File: src/rtl/pipe_decode.sv
// pipe_decode: single-stage instruction decoder with valid/ready output,
// register scoreboard for RAW/WAW hazards, halt latch and pipeline flush.
module pipe_decode #(
    parameter int IMM_W  = 16,
    parameter int DATA_W = 32,
    parameter bit SEXT   = 1'b1,
    parameter bit SB_EN  = 1'b1
) (
    input  logic              clk,
    input  logic              rst,
    input  logic              in_valid,
    output logic              in_ready,
    input  logic [31:0]       instr,
    input  logic              flush,
    input  logic              wb_valid,
    input  logic [3:0]        wb_rd,
    output logic              out_valid,
    input  logic              out_ready,
    output logic [1:0]        op_class,
    output logic              special,
    output logic              set_flags,
    output logic [2:0]        alu_fn,
    output logic [3:0]        sub_op,
    output logic [3:0]        br_cond,
    output logic [3:0]        rd,
    output logic [3:0]        rs1,
    output logic [3:0]        rs2,
    output logic [DATA_W-1:0] imm_ext,
    output logic              reg_write,
    output logic              rd_rs1,
    output logic              rd_rs2,
    output logic              is_halt,
    output logic              halted
);

    typedef struct packed {
        logic [1:0]        opClass;
        logic              special;
        logic              setFlags;
        logic [2:0]        aluFn;
        logic [3:0]        subOp;
        logic [3:0]        brCond;
        logic [3:0]        rd;
        logic [3:0]        rs1;
        logic [3:0]        rs2;
        logic [DATA_W-1:0] imm;
        logic              regWrite;
        logic              rdRs1;
        logic              rdRs2;
        logic              isHalt;
    } decT;

    decT               dec;
    decT               outQ;
    logic              outValidQ;
    logic              haltedQ;
    logic [15:0]       pend;
    logic              hazard;
    logic              stall;
    logic              accept;
    logic [IMM_W-1:0]  immRaw;
    logic [DATA_W-1:0] immExt;

    assign immRaw = instr[IMM_W-1:0];
    assign immExt = SEXT ? {{(DATA_W-IMM_W){immRaw[IMM_W-1]}}, immRaw}
                         : {{(DATA_W-IMM_W){1'b0}}, immRaw};

    // Decode the incoming word; class selects register usage
    always_comb begin
        dec          = '0;
        dec.opClass  = instr[31:30];
        dec.special  = instr[29];
        dec.subOp    = instr[28:25];
        dec.setFlags = instr[28];
        dec.aluFn    = instr[27:25];
        dec.rd       = instr[24:21];
        dec.rs1      = instr[20:17];
        dec.rs2      = instr[16:13];
        dec.imm      = immExt;
        dec.isHalt   = (instr[31:25] == 7'b1101000);
        unique case (instr[31:30])
            2'b11: begin
                dec.brCond   = instr[24:21];
                dec.rd       = 4'd0;
                dec.regWrite = 1'b0;
                dec.rdRs1    = 1'b1;
                dec.rdRs2    = 1'b1;
            end
            2'b10: begin
                dec.rs2      = 4'd0;
                dec.rdRs1    = 1'b1;
                dec.regWrite = ~instr[28];
                dec.rdRs2    = instr[28];
            end
            2'b01: begin
                dec.regWrite = 1'b1;
                dec.rdRs1    = 1'b1;
                dec.rdRs2    = 1'b1;
            end
            2'b00: begin
                dec.rs2      = 4'd0;
                dec.regWrite = 1'b1;
                dec.rdRs1    = 1'b1;
                dec.rdRs2    = 1'b0;
            end
        endcase
    end

    assign hazard = (dec.rdRs1 & pend[dec.rs1])
                  | (dec.rdRs2 & pend[dec.rs2])
                  | (dec.regWrite & pend[dec.rd]);
    assign stall    = SB_EN & in_valid & hazard;
    assign in_ready = rst & ~flush & ~haltedQ & ~stall
                    & (~outValidQ | out_ready);
    assign accept   = in_valid & in_ready;

    // Output stage: load on accept, drop valid once consumed
    always_ff @(posedge clk or negedge rst) begin
        if (!rst) begin
            outValidQ <= 1'b0;
            outQ      <= '0;
            haltedQ   <= 1'b0;
        end else if (flush) begin
            outValidQ <= 1'b0;
            haltedQ   <= 1'b0;
        end else begin
            if (accept) begin
                outValidQ <= 1'b1;
                outQ      <= dec;
            end else if (out_ready) begin
                outValidQ <= 1'b0;
            end
            if (accept && dec.isHalt) begin
                haltedQ <= 1'b1;
            end
        end
    end

    if (SB_EN) begin : gSb
        logic [15:0] setMask;
        logic [15:0] clrMask;

        // One-hot set/clear masks for this cycle
        always_comb begin
            setMask = '0;
            clrMask = '0;
            if (accept && dec.regWrite) setMask[dec.rd] = 1'b1;
            if (wb_valid)               clrMask[wb_rd]  = 1'b1;
        end

        // Pending bits; a same-cycle set overrides the clear
        always_ff @(posedge clk or negedge rst) begin
            if (!rst) begin
                pend <= '0;
            end else if (flush) begin
                pend <= '0;
            end else begin
                pend <= (pend & ~clrMask) | setMask;
            end
        end
    end else begin : gNoSb
        assign pend = '0;
    end

    assign out_valid = outValidQ;
    assign halted    = haltedQ;
    assign op_class  = outQ.opClass;
    assign special   = outQ.special;
    assign set_flags = outQ.setFlags;
    assign alu_fn    = outQ.aluFn;
    assign sub_op    = outQ.subOp;
    assign br_cond   = outQ.brCond;
    assign rd        = outQ.rd;
    assign rs1       = outQ.rs1;
    assign rs2       = outQ.rs2;
    assign imm_ext   = outQ.imm;
    assign reg_write = outQ.regWrite;
    assign rd_rs1    = outQ.rdRs1;
    assign rd_rs2    = outQ.rdRs2;
    assign is_halt   = outQ.isHalt;

endmodule

File: config.mk
export PLATFORM = ihp-sg13g2
export DESIGN_NAME = pipe_decode
export DESIGN_NICKNAME = d
export VERILOG_FILES = /design/src/rtl/pipe_decode.sv
export SDC_FILE = /design/constraint.sdc
export NUM_CORES = 1
export LEC_CHECK = 0
export ABC_AREA = 1
export BUFFER_PORTS_ARGS = -buffer_cell sg13g2_buf_2
export CAP_MARGIN = 20
export CORE_MARGIN = 22
export CORE_UTILIZATION = 30
export DETAILED_ROUTE_END_ITERATION = 8
export GPL_TIMING_DRIVEN = 0
export PLACE_DENSITY_LB_ADDON = 0.08
export SYNTH_ARGS = -nofsm -noshare
export SYNTH_HDL_FRONTEND = slang
export SYNTH_SLANG_ARGS = --single-unit
File: constraint.sdc
create_clock -name clk -period 4.4 [get_ports clk]
set_input_delay 1.1 -clock clk [delete_from_list [all_inputs] [get_ports clk]]
set_output_delay 1.1 -clock clk [all_outputs]
set_load 0.02 [all_outputs]
File: ihp-sg13g2_excerpts/config.mk
# Some lines of ihp-sg13g2/config.mk
# A value set with ?= is a default, which the design's own settings replace.
export DONT_USE_CELLS += \
sg13g2_lgcp_1 \
sg13g2_sighold \
sg13g2_slgcp_1 \
sg13g2_dfrbp_2
export IO_PLACER_V ?= Metal2
export IO_PLACER_H ?= Metal3
export MIN_ROUTING_LAYER    ?= Metal2
export MAX_ROUTING_LAYER    ?= Metal5
File: ihp-sg13g2_excerpts/tech.lef
# Some lines of ihp-sg13g2/lef/sg13g2_tech.lef
LAYER Metal1
  TYPE ROUTING ;
  DIRECTION HORIZONTAL ;
  PITCH 0.42 ;
  WIDTH 0.16 ;
END Metal1
LAYER Metal2
  TYPE ROUTING ;
  DIRECTION VERTICAL ;
  PITCH 0.48 ;
  WIDTH 0.20 ;
END Metal2
LAYER Metal3
  TYPE ROUTING ;
  DIRECTION HORIZONTAL ;
  PITCH 0.42 ;
  WIDTH 0.20 ;
END Metal3
LAYER Metal4
  TYPE ROUTING ;
  DIRECTION VERTICAL ;
  PITCH 0.48 ;
  WIDTH 0.20 ;
END Metal4
LAYER Metal5
  TYPE ROUTING ;
  DIRECTION HORIZONTAL ;
  PITCH 0.42 ;
  WIDTH 0.20 ;
END Metal5
# Some lines of ihp-sg13g2/lef/sg13g2_stdcell.lef
SITE CoreSite
  CLASS CORE ;
  SIZE 0.48 BY 3.78 ;
END CoreSite
File: ihp-sg13g2_excerpts/setRC.tcl
# Some lines of ihp-sg13g2/setRC.tcl
# kohm/um and pF/um, for estimates until the routed wires are extracted.
set_layer_rc -layer Metal2 -resistance 2.53519E-03 -capacitance 1.69121E-04
set_layer_rc -layer Metal3 -resistance 1.54329E-03 -capacitance 1.82832E-04
set_layer_rc -layer Metal4 -resistance 6.31424E-04 -capacitance 1.66454E-04
set_layer_rc -layer Metal5 -resistance 6.84051E-04 -capacitance 8.57431E-05
set_wire_rc -signal -resistance 2.07259E-03 -capacitance 1.73072E-04
set_wire_rc -clock -resistance 2.48603E-03 -capacitance 1.44812E-04
File: ihp-sg13g2_excerpts/cells.lib
/* An excerpt, not the whole library; the values are those that the flow read. Cells: for some kinds
   of gate, the type with the most total area after synthesis. It also covers part of the worst
   setup path after layout. Some of that path's arcs have their delay table, in full. Other cells,
   attributes and tables are omitted. */
/* ihp-sg13g2/lib/sg13g2_stdcell_typ_1p20V_25C.lib */
library (sg13g2_stdcell_typ_1p20V_25C) {
  delay_model : table_lookup;
  capacitive_load_unit (1,pf);
  leakage_power_unit : "1pW";
  time_unit : "1ns";
  voltage_unit : "1V";
  nom_temperature : 25;
  nom_voltage : 1.2;
  operating_conditions (sg13g2_stdcell_typ_1p20V_25C) {
    process : 1;
    temperature : 25;
    voltage : 1.2;
  }
  lu_table_template (TIMING_DELAY_7x7ds1) {
    variable_1 : input_net_transition;
    variable_2 : total_output_net_capacitance;
  }
  cell (sg13g2_dfrbpq_1) {
    area : 48.9888;
    cell_leakage_power : 510.516;
    pin (Q) {
      direction : "output";
      function : "IQ";
    }
    pin (CLK) {
      direction : "input";
      capacitance : 0.00276968;
      rise_capacitance : 0.00296935;
      fall_capacitance : 0.00253673;
    }
    pin (D) {
      direction : "input";
      capacitance : 0.00141962;
      rise_capacitance : 0.00140953;
      fall_capacitance : 0.00142972;
    }
    pin (RESET_B) {
      direction : "input";
      capacitance : 0.00508666;
      rise_capacitance : 0.00509659;
      fall_capacitance : 0.00507838;
    }
    ff (IQ,IQN) {
      clear : "RESET_B'";
      clocked_on : "CLK";
      next_state : "D";
    }
  }
  cell (sg13g2_inv_1) {
    area : 5.4432;
    pin (Y) {
      direction : "output";
      function : "!(A)";
      timing () {
        related_pin : "A";
        timing_sense : negative_unate;
        timing_type : combinational;
        cell_fall (TIMING_DELAY_7x7ds1) {
          index_1 ("0.0186, 0.0966, 0.174, 0.3294, 0.6408, 1.263, 2.5074");
          index_2 ("0.001, 0.0234, 0.039, 0.0648, 0.108, 0.18, 0.3");
          values ( \
            "0.0198838, 0.0721482, 0.106608, 0.163526, 0.258838, 0.417664, 0.68239", \
            "0.0396842, 0.11785, 0.155482, 0.21366, 0.309006, 0.467732, 0.732414", \
            "0.0504068, 0.151895, 0.196172, 0.259858, 0.357974, 0.517016, 0.781368", \
            "0.0639681, 0.20284, 0.259958, 0.33725, 0.447722, 0.613551, 0.87889", \
            "0.0825663, 0.278092, 0.355484, 0.457674, 0.59548, 0.788178, 1.07181", \
            "0.10692, 0.382434, 0.493138, 0.633677, 0.820791, 1.06594, 1.40599", \
            "0.138582, 0.518518, 0.678865, 0.883179, 1.1421, 1.4823, 1.92415" \
          );
        }
      }
    }
    pin (A) {
      direction : "input";
      capacitance : 0.00286745;
      rise_capacitance : 0.0029192;
      fall_capacitance : 0.00281571;
    }
  }
  cell (sg13g2_mux2_1) {
    area : 18.144;
    cell_leakage_power : 246.339;
    pin (X) {
      direction : "output";
      function : "(!S*A0)+(S*A1)";
    }
    pin (A0) {
      direction : "input";
      capacitance : 0.00278055;
      rise_capacitance : 0.00282301;
      fall_capacitance : 0.00273808;
    }
    pin (A1) {
      direction : "input";
      capacitance : 0.00288461;
      rise_capacitance : 0.0029269;
      fall_capacitance : 0.00284232;
    }
    pin (S) {
      direction : "input";
      capacitance : 0.00505031;
      rise_capacitance : 0.00509659;
      fall_capacitance : 0.00500403;
    }
  }
  cell (sg13g2_nand2_1) {
    area : 7.2576;
    cell_leakage_power : 81.2456;
    pin (Y) {
      direction : "output";
      function : "!(A*B)";
      timing () {
        related_pin : "A";
        timing_sense : negative_unate;
        timing_type : combinational;
        cell_fall (TIMING_DELAY_7x7ds1) {
          index_1 ("0.0186, 0.0966, 0.174, 0.3294, 0.6408, 1.263, 2.5074");
          index_2 ("0.001, 0.0234, 0.039, 0.0648, 0.108, 0.18, 0.3");
          values ( \
            "0.0301493, 0.124142, 0.187883, 0.29313, 0.469409, 0.762919, 1.25192", \
            "0.0529312, 0.165599, 0.230177, 0.335584, 0.511926, 0.805905, 1.2946", \
            "0.0657727, 0.201198, 0.27019, 0.377409, 0.55381, 0.84744, 1.33675", \
            "0.083334, 0.257155, 0.338092, 0.455491, 0.636576, 0.930417, 1.41947", \
            "0.108238, 0.339725, 0.442995, 0.58445, 0.789091, 1.09727, 1.58804", \
            "0.142924, 0.458353, 0.594399, 0.778627, 1.03151, 1.38982, 1.91688", \
            "0.191579, 0.617376, 0.80621, 1.05328, 1.38733, 1.84044, 2.47157" \
          );
        }
      }
    }
    pin (A) {
      direction : "input";
      capacitance : 0.00288593;
      rise_capacitance : 0.00292764;
      fall_capacitance : 0.00284422;
    }
    pin (B) {
      direction : "input";
      capacitance : 0.00297812;
      rise_capacitance : 0.00309603;
      fall_capacitance : 0.0028602;
    }
  }
  cell (sg13g2_nor2_1) {
    area : 7.2576;
    pin (Y) {
      direction : "output";
      function : "!(A+B)";
      timing () {
        related_pin : "B";
        timing_sense : negative_unate;
        timing_type : combinational;
        cell_rise (TIMING_DELAY_7x7ds1) {
          index_1 ("0.0186, 0.0966, 0.174, 0.3294, 0.6408, 1.263, 2.5074");
          index_2 ("0.001, 0.0234, 0.039, 0.0648, 0.108, 0.18, 0.3");
          values ( \
            "0.0354437, 0.167884, 0.257977, 0.406183, 0.654438, 1.06774, 1.75696", \
            "0.0583183, 0.203188, 0.293381, 0.442158, 0.690831, 1.10461, 1.79402", \
            "0.0706742, 0.236449, 0.327929, 0.476635, 0.725244, 1.14, 1.82824", \
            "0.0875366, 0.294866, 0.395804, 0.54924, 0.798443, 1.21217, 1.90141", \
            "0.110238, 0.382659, 0.507416, 0.682432, 0.944948, 1.36212, 2.05097", \
            "0.139966, 0.503209, 0.664244, 0.885028, 1.19355, 1.64636, 2.34522", \
            "0.178398, 0.659607, 0.878351, 1.16965, 1.5666, 2.11326, 2.89652" \
          );
        }
      }
    }
    pin (A) {
      direction : "input";
      capacitance : 0.00304068;
      rise_capacitance : 0.00301218;
      fall_capacitance : 0.00306918;
    }
    pin (B) {
      direction : "input";
      capacitance : 0.00291906;
      rise_capacitance : 0.00299277;
      fall_capacitance : 0.00284534;
    }
  }
  cell (sg13g2_o21ai_1) {
    area : 9.072;
    cell_leakage_power : 126.64;
    pin (Y) {
      direction : "output";
      function : "!((A1+A2)*B1)";
    }
    pin (A1) {
      direction : "input";
      capacitance : 0.00337155;
      rise_capacitance : 0.00346418;
      fall_capacitance : 0.00327892;
    }
    pin (A2) {
      direction : "input";
      capacitance : 0.0033406;
      rise_capacitance : 0.00352754;
      fall_capacitance : 0.00315366;
    }
    pin (B1) {
      direction : "input";
      capacitance : 0.00320963;
      rise_capacitance : 0.00329962;
      fall_capacitance : 0.00311964;
    }
  }
}
Word-level counts from Yosys, hierarchy flattened
Index checks and enable logic that the tools add are counted.
{"block": "word_totals", "ff_bits": 65, "in_bits": 42, "out_inout_bits": 66}
{"block": "op_classes", "n_lt_le_gt_ge": 6, "n_eq_ne": 4, "n_mux": 21, "bitwise_logic": 20, "n_reduce_logical": 9}
{"cell": "16-bit two-way mux", "count": 3}
{"cell": "4-bit by 5-bit less-than comparator with 1-bit output (second input constant)", "count": 4}
{"cell": "16-bit bitwise AND", "count": 1}
{"cell": "16-bit inverter", "count": 1}
{"cell": "16-bit OR", "count": 1}
{"cell": "1-bit binary-select mux with 4-bit select", "count": 3}
{"cell": "3-bit case mux with 4 select lines", "count": 1}
{"cell": "1-bit two-way mux", "count": 10}
{"cell": "1-bit bitwise AND", "count": 9}
{"cell": "1-bit demux with 4-bit select", "count": 2}
{"cell": "4-bit by 1-bit >= comparator with 1-bit output (second input constant)", "count": 2}
{"cell": "8-bit two-way mux", "count": 1}
{"cell": "7-bit equality test (second input constant)", "count": 1}
{"cell": "1-bit inverter", "count": 5}
{"cell": "2-bit equality test (second input constant)", "count": 2}
{"cell": "1-bit logical AND", "count": 4}
{"cell": "4-bit two-way mux", "count": 1}
{"cell": "1-bit OR", "count": 3}
{"cell": "3-bit nonzero test", "count": 1}
{"cell": "2-bit by 1-bit equality test with 1-bit output (second input constant)", "count": 1}
{"cell": "2-bit zero test", "count": 1}
{"cell": "2-bit AND reduction", "count": 1}
{"cell": "2-bit nonzero test", "count": 1}
{"cell": "2-bit OR reduction", "count": 1}

Depth between registers and ports, before layout
{"block": "logic_depth", "depth_word": 17, "depth_mapped": 17}

Worst setup path before layout
Ideal clock, no wire load.
{"block": "synth_timing", "path_kind": "in2out", "from": "input instr[30]", "to": "output in_ready", "t_arrival_ns": 1.937, "setup_slack_ns": 1.363, "stages": 12, "n_path_buf": 1, "cell_sequence": "buf_8 -> nand2_2 -> o21ai_1 -> nand2_1 -> nor2_1 -> nor2_1 -> nand2_1 -> nor2_1 -> nand2_1 -> nand2_1 -> a21oi_1 -> nor2b_1"}
{"block": "synth_between", "elab_chain_cells": 12, "word_cells_on_any_way": 20, "cone_classes": "eq/ne (3); mux (7); bitwise (8); reduce/logical (2)"}
{"item": "from (decl)", "line_no": "13", "source": "input logic [31:0] instr,"}
{"item": "2-bit equality test or 2-bit zero test (tied branches)", "line_no": "81", "source": "unique case (instr[31:30])"}
{"item": "2-bit OR reduction (no source line)"}
{"item": "4-bit two-way mux", "line_no": "81"}
{"item": "1-bit binary-select mux with 4-bit select", "line_no": "110", "source": "| (dec.rdRs2 & pend[dec.rs2])"}
{"item": "1-bit two-way mux (not written as such)", "line_no": "110"}
{"item": "1-bit bitwise AND", "line_no": "110"}
{"item": "1-bit OR", "line_no": "110"}
{"item": "1-bit OR *", "line_no": "111", "source": "| (dec.regWrite & pend[dec.rd]);"}
{"item": "1-bit bitwise AND *", "line_no": "112", "source": "assign stall = SB_EN & in_valid & hazard;"}
{"item": "1-bit inverter *", "line_no": "113", "source": "assign in_ready = rst & ~flush & ~haltedQ & ~stall"}
{"item": "1-bit bitwise AND *", "line_no": "113"}
{"item": "1-bit bitwise AND *", "line_no": "114", "source": "& (~outValidQ | out_ready);"}
{"item": "to (decl)", "line_no": "12", "source": "output logic in_ready,"}
Every way passes the cells marked *; elsewhere a longest branch is shown, timed or not. The select of a mux whose other input is x is not followed.

Worst setup path in the final report
{"block": "layout_timing", "from": "input instr[31]", "to": "output in_ready"}
Same word-level chain as after synthesis.

Cells and area after synthesis, for the excerpt's cell types
{"cell": "dfrbpq_1", "count": 61, "total_area_um2": 2988.3}
{"cell": "nand2_1", "count": 85, "total_area_um2": 616.9}
{"cell": "o21ai_1", "count": 46, "total_area_um2": 417.3}
{"cell": "mux2_1", "count": 20, "total_area_um2": 362.9}
{"cell": "nor2_1", "count": 22, "total_area_um2": 159.7}
{"cell": "inv_1", "count": 26, "total_area_um2": 141.5}
{"cell": "other types (16)", "count": 148, "total_area_um2": 1507.7}
{"cell": "total", "count": 408, "total_area_um2": 6194.3}

Worst setup path after layout, arc by arc
Extracted parasitics: loads include the wires, and delays are computed at the effective capacitance, not at the whole load.
{"block": "layout_path_start", "path_kind": "in2out", "input_arrival_ns": 1.1000}
{"cell": "buf_2", "pins": "A -> X", "edge_in_out": "fall -> fall", "wire_delay_in_ns": 0.0001, "input_transition_ns": 0.0001, "fanout": 4, "load_pF": 0.0202, "cell_delay_ns": 0.0779, "out_arrival_ns": 1.1779}
{"cell": "nand2_2", "pins": "B -> Y", "edge_in_out": "fall -> rise", "wire_delay_in_ns": 0.0004, "input_transition_ns": 0.0422, "fanout": 7, "load_pF": 0.0384, "cell_delay_ns": 0.0896, "out_arrival_ns": 1.2679}
{"cell": "inv_2", "pins": "A -> Y", "edge_in_out": "rise -> fall", "wire_delay_in_ns": 0.0013, "input_transition_ns": 0.0919, "fanout": 6, "load_pF": 0.0238, "cell_delay_ns": 0.0735, "out_arrival_ns": 1.3427}
{"cell": "nor2_1", "pins": "B -> Y", "edge_in_out": "fall -> rise", "wire_delay_in_ns": 0.0001, "input_transition_ns": 0.0555, "fanout": 3, "load_pF": 0.0174, "cell_delay_ns": 0.1472, "out_arrival_ns": 1.4900}
{"cell": "inv_1", "pins": "A -> Y", "edge_in_out": "rise -> fall", "wire_delay_in_ns": 0.0001, "input_transition_ns": 0.1595, "fanout": 3, "load_pF": 0.0134, "cell_delay_ns": 0.1023, "out_arrival_ns": 1.5924}
{"cell": "nor2_2", "pins": "B -> Y", "edge_in_out": "fall -> rise", "wire_delay_in_ns": 0.0001, "input_transition_ns": 0.0759, "fanout": 5, "load_pF": 0.0260, "cell_delay_ns": 0.1315, "out_arrival_ns": 1.7240}
{"cell": "nor2b_1", "pins": "B_N -> Y", "edge_in_out": "rise -> rise", "wire_delay_in_ns": 0.0008, "input_transition_ns": 0.1249, "fanout": 1, "load_pF": 0.0056, "cell_delay_ns": 0.1404, "out_arrival_ns": 1.8652}
{"cell": "nor2_1", "pins": "A -> Y", "edge_in_out": "rise -> fall", "wire_delay_in_ns": 0.0001, "input_transition_ns": 0.0636, "fanout": 1, "load_pF": 0.0067, "cell_delay_ns": 0.0564, "out_arrival_ns": 1.9216}
{"cell": "nand2_1", "pins": "B -> Y", "edge_in_out": "fall -> rise", "wire_delay_in_ns": 0.0001, "input_transition_ns": 0.0384, "fanout": 1, "load_pF": 0.0099, "cell_delay_ns": 0.0601, "out_arrival_ns": 1.9818}
{"cell": "nand2_1", "pins": "A -> Y", "edge_in_out": "rise -> fall", "wire_delay_in_ns": 0.0002, "input_transition_ns": 0.0546, "fanout": 2, "load_pF": 0.0078, "cell_delay_ns": 0.0716, "out_arrival_ns": 2.0536}
{"cell": "a21oi_1", "pins": "A1 -> Y", "edge_in_out": "fall -> rise", "wire_delay_in_ns": 0.0001, "input_transition_ns": 0.0640, "fanout": 1, "load_pF": 0.0039, "cell_delay_ns": 0.0793, "out_arrival_ns": 2.1329}
{"cell": "nor2b_1", "pins": "A -> Y", "edge_in_out": "rise -> fall", "wire_delay_in_ns": 0.0000, "input_transition_ns": 0.0600, "fanout": 1, "load_pF": 0.0035, "cell_delay_ns": 0.0402, "out_arrival_ns": 2.1732}
{"cell": "buf_2", "pins": "A -> X", "edge_in_out": "fall -> fall", "wire_delay_in_ns": 0.0000, "input_transition_ns": 0.0258, "fanout": 1, "load_pF": 0.0299, "cell_delay_ns": 0.1028, "out_arrival_ns": 2.2760}
{"block": "layout_capture", "t_arrival_ns": 2.2768, "required_time_ns": 3.3000, "setup_slack_ns": 1.0232}

==> flow_metrics.py <==
metrics = {
    "yosys": {
        "synth_cell_types": 22,
        "ys.flop_type": "dfrbpq_1",
        "synth_top_area_share": 0.482,
        "syn_inst": 408,
        "synth_area_leaders": "dfrbpq_1, nand2_1, o21ai_1, mux2_1, nor2b_1",
        "ys_warn_count": 1,
        "yosys.area.top_type": "dfrbpq_1",
        "netlist_area_um2": 6190,
        "synthTopCellsByCount": "nand2_1, dfrbpq_1, o21ai_1, nor2b_1, inv_1",
        "synth.avg_cell_area_um2": 15.2,
        "ys_ff_latch": 61,
        "yosysMostFrequentCell": "nand2_1",
        "syn_nets": 450,
        "seq_area_frac_synth": 0.482,
    },
    "detailed_routing": {
        "first_pass_iters": 4,
        "wl_per_cell_um": 29.8,
        "dr_total_vias": 3070,
        "drcViolationCount": 0,
        "drtIter0Drc": 106,
        "antenna_left": 0,
        "vias_per_cell": 5.48,
        "drt-total-wl_um": 16700,
    },
    "outcome": {
        "status": "finished, violations left",
        "violations": "fanout limit",
    },
    "critical_path": {
        "end_kind": "output port",
        "crit_type": "input pin to output port",
        "worstPathArrival_ps": 2280,
        "start_kind": "input pin",
        "path_max_fanout": 7,
        "required_ps": 3300,
    },
    "finish": {
        "instances_no_fill": 560,
        "regArea_um2": 2990,
        "fin_area_um2": 8110,
        "utilization": 0.404,
        "drive_gt1_frac": 0.279,
        "antennaDiodeCount": 0,
        "nets": 601,
        "syn_to_final_growth_pct": 30.9,
        "multi_input_area_um2": 2700,
        "fill_cells": 1288,
    },
    "clock_tree": {
        "clock_latency_ps": 290,
        "htree_levels": 4,
        "cts_buffers": 17,
        "hold_buffers": 0,
        "ctsResizeCount": 0,
        "clockBufferDepth": 2,
        "clk_pin_slew_ps": 30,
        "clock-sinks": 61,
        "root_buffer": "buf_8",
        "tritoncts": "done",
        "post-cts-setup-buffers": 0,
    },
    "place": {
        "placedCellCount": 540,
        "dp_hpwl_um": 13700,
        "place_area_um2": 7340,
        "numPortBuffers": 105,
        "gp_congestion": 0.586,
    },
    "floorplan": {
        "dieWidth_um": 188,
        "start_util": 0.309,
        "pin_count": 108,
        "coreArea_um2": 20100,
        "die_h_um": 188,
        "n_tap_cell": 0,
        "row_count": 37,
        "die_area_um2": 35200,
    },
    "power": {
        "combPwrFrac": 0.186,
        "internal-power_mw": 1.60,
        "total_power_mw": 2.07,
        "powerDensity_nw_per_um2": 255,
        "swShare": 0.227,
        "pwr-share-clk": 0.367,
        "power_switching_uw": 468,
        "p_leak_nw": 795,
        "seq_power_share": 0.446,
        "peakVddDrop_mv": 3.04,
    },
    "timing": {
        "drv_fanout": 1,
        "finalSetupViolCount": 0,
        "slew_violations": 0,
        "finalHoldViolations": 0,
        "period_share": 0.767,
        "fmax_mhz": 296,
        "fin_worst_skew_ps": 8.55,
        "period_minus_slack_ps": 3380,
        "worst_pin_slew_ps": 430,
        "slew_headroom": 0.829,
        "fin_setup_tns_ps": 0,
        "rsz0062_at_grt": "no",
    },
    "grt": {
        "grt_pass1_vias": 3312,
        "grt_pass1_wl_um": 25000,
        "grt_max_degree": 17,
        "overflow": 0,
        "antenna_found_initial": 0,
        "grt_usage": 0.0647,
    },
    "min_path": {
        "hold_class": "flop to flop",
    },
    "flow_run": {
        "max_cap_violations": 0,
    },
}
==> cells by family after synthesis <==
kind of cell           count (synthesis)  synth area share
flip-flops                            61             0.482
buffers and inverters                 61            0.0820
AND/OR/NAND/NOR                      209             0.293
AO/OA/AOI/OAI                         57            0.0838
multiplexers                          20            0.0586
==> cells in the final DEF (no fill, tap or decap), drive strengths merged <==
cell    synthesis  routed
a21oi          10      10
a22oi           1       1
buf            33     182
dfrbpq         61      61
inv            28      31
mux2           20      20
nand2          89      89
nand2b         10      10
nand3          25      25
nand4           2       2
nor2           26      26
nor2b          40      40
nor3           16      16
nor4            1       1
o21ai          46      46
==> per-stage QoR <==
step	setup slack [ps]	hold WS, ps
detailed placement	1020	275
global route	882	303
CTS	1010	289
global placement	910	273
finish	1020	281
floorplan	1360	325
==> critical path: stages <==
cell and delay (ps):
buf_2 80, nand2_2 90, inv_2 70, nor2_1 150, inv_1 100, nor2_2 130, nor2b_1 140, nor2_1 60
nand2_1 60, nand2_1 70, a21oi_1 80, nor2b_1 40, buf_2 100
==> final cells by class <==
| class | instances | share of cell area |
|---|---|---|
| Multi-Input combinational cell | 286 | 0.333 |
| Buffer | 33 | 0.0434 |
| Inverter | 28 | 0.0192 |
| Sequential cell | 61 | 0.369 |
| Timing Repair Buffer | 132 | 0.142 |
| Clock buffer | 17 | 0.0924 |
| Clock inverter | 3 | 0.00201 |
==> state kept, by name, indices dropped and copies added, names as in the netlist <==
| name | count |
|---|---|
| alu_fn | 2 |
| br_cond | 4 |
| halted | 1 |
| imm_ext | 16 |
| is_halt | 1 |
| op_class | 2 |
| out_valid | 1 |
| pend | 16 |
| rd | 4 |
| rd_rs1 | 1 |
| rd_rs2 | 1 |
| reg_write | 1 |
| rs1 | 4 |
| rs2 | 4 |
| set_flags | 1 |
| special | 1 |
| sub_op | 1 |
==> path summary, 6_finish.rpt <==
| check | endpoint | start | cells past startpoint | slack, ps |
|---|---|---|---|---|
| worst max-delay path | in_ready | instr[31] | 13 | 1020 |
| worst min-delay path | rd_rs1 | rd_rs1 | 1 | 280 |
| worst max register to register | imm_ext[2] | pend[15] | 13 | 2600 |
| worst min register to register | rd_rs1 | rd_rs1 | 1 | 280 |
| max in group asynchronous | rd[2] | rst | 5 | 2390 |
| min in group asynchronous | op_class[1] | rst | 3 | 1310 |
==> metal layers <==
layer   up-vias  GRT usage  wire, µm
Metal5        -          0         6
Metal4        2          0       244
Metal1     1668          -         -
Metal3       27      0.107      7850
Metal2     1373      0.157      8570
==> power by group through the flow <==
stage | Sequential, mW | Clock, mW | Combinational [mW]
3_5_place_dp | 0.930 | 0 | 0.393
2_1_floorplan | 0.989 | 0 | 0.143
4_1_cts | 0.925 | 0.771 | 0.395
5_1_grt | 0.933 | 0.795 | 0.419
3_3_place_gp | 0.933 | 0 | 0.381
6_report | 0.923 | 0.760 | 0.385
(Power assumes the default switching activity.)
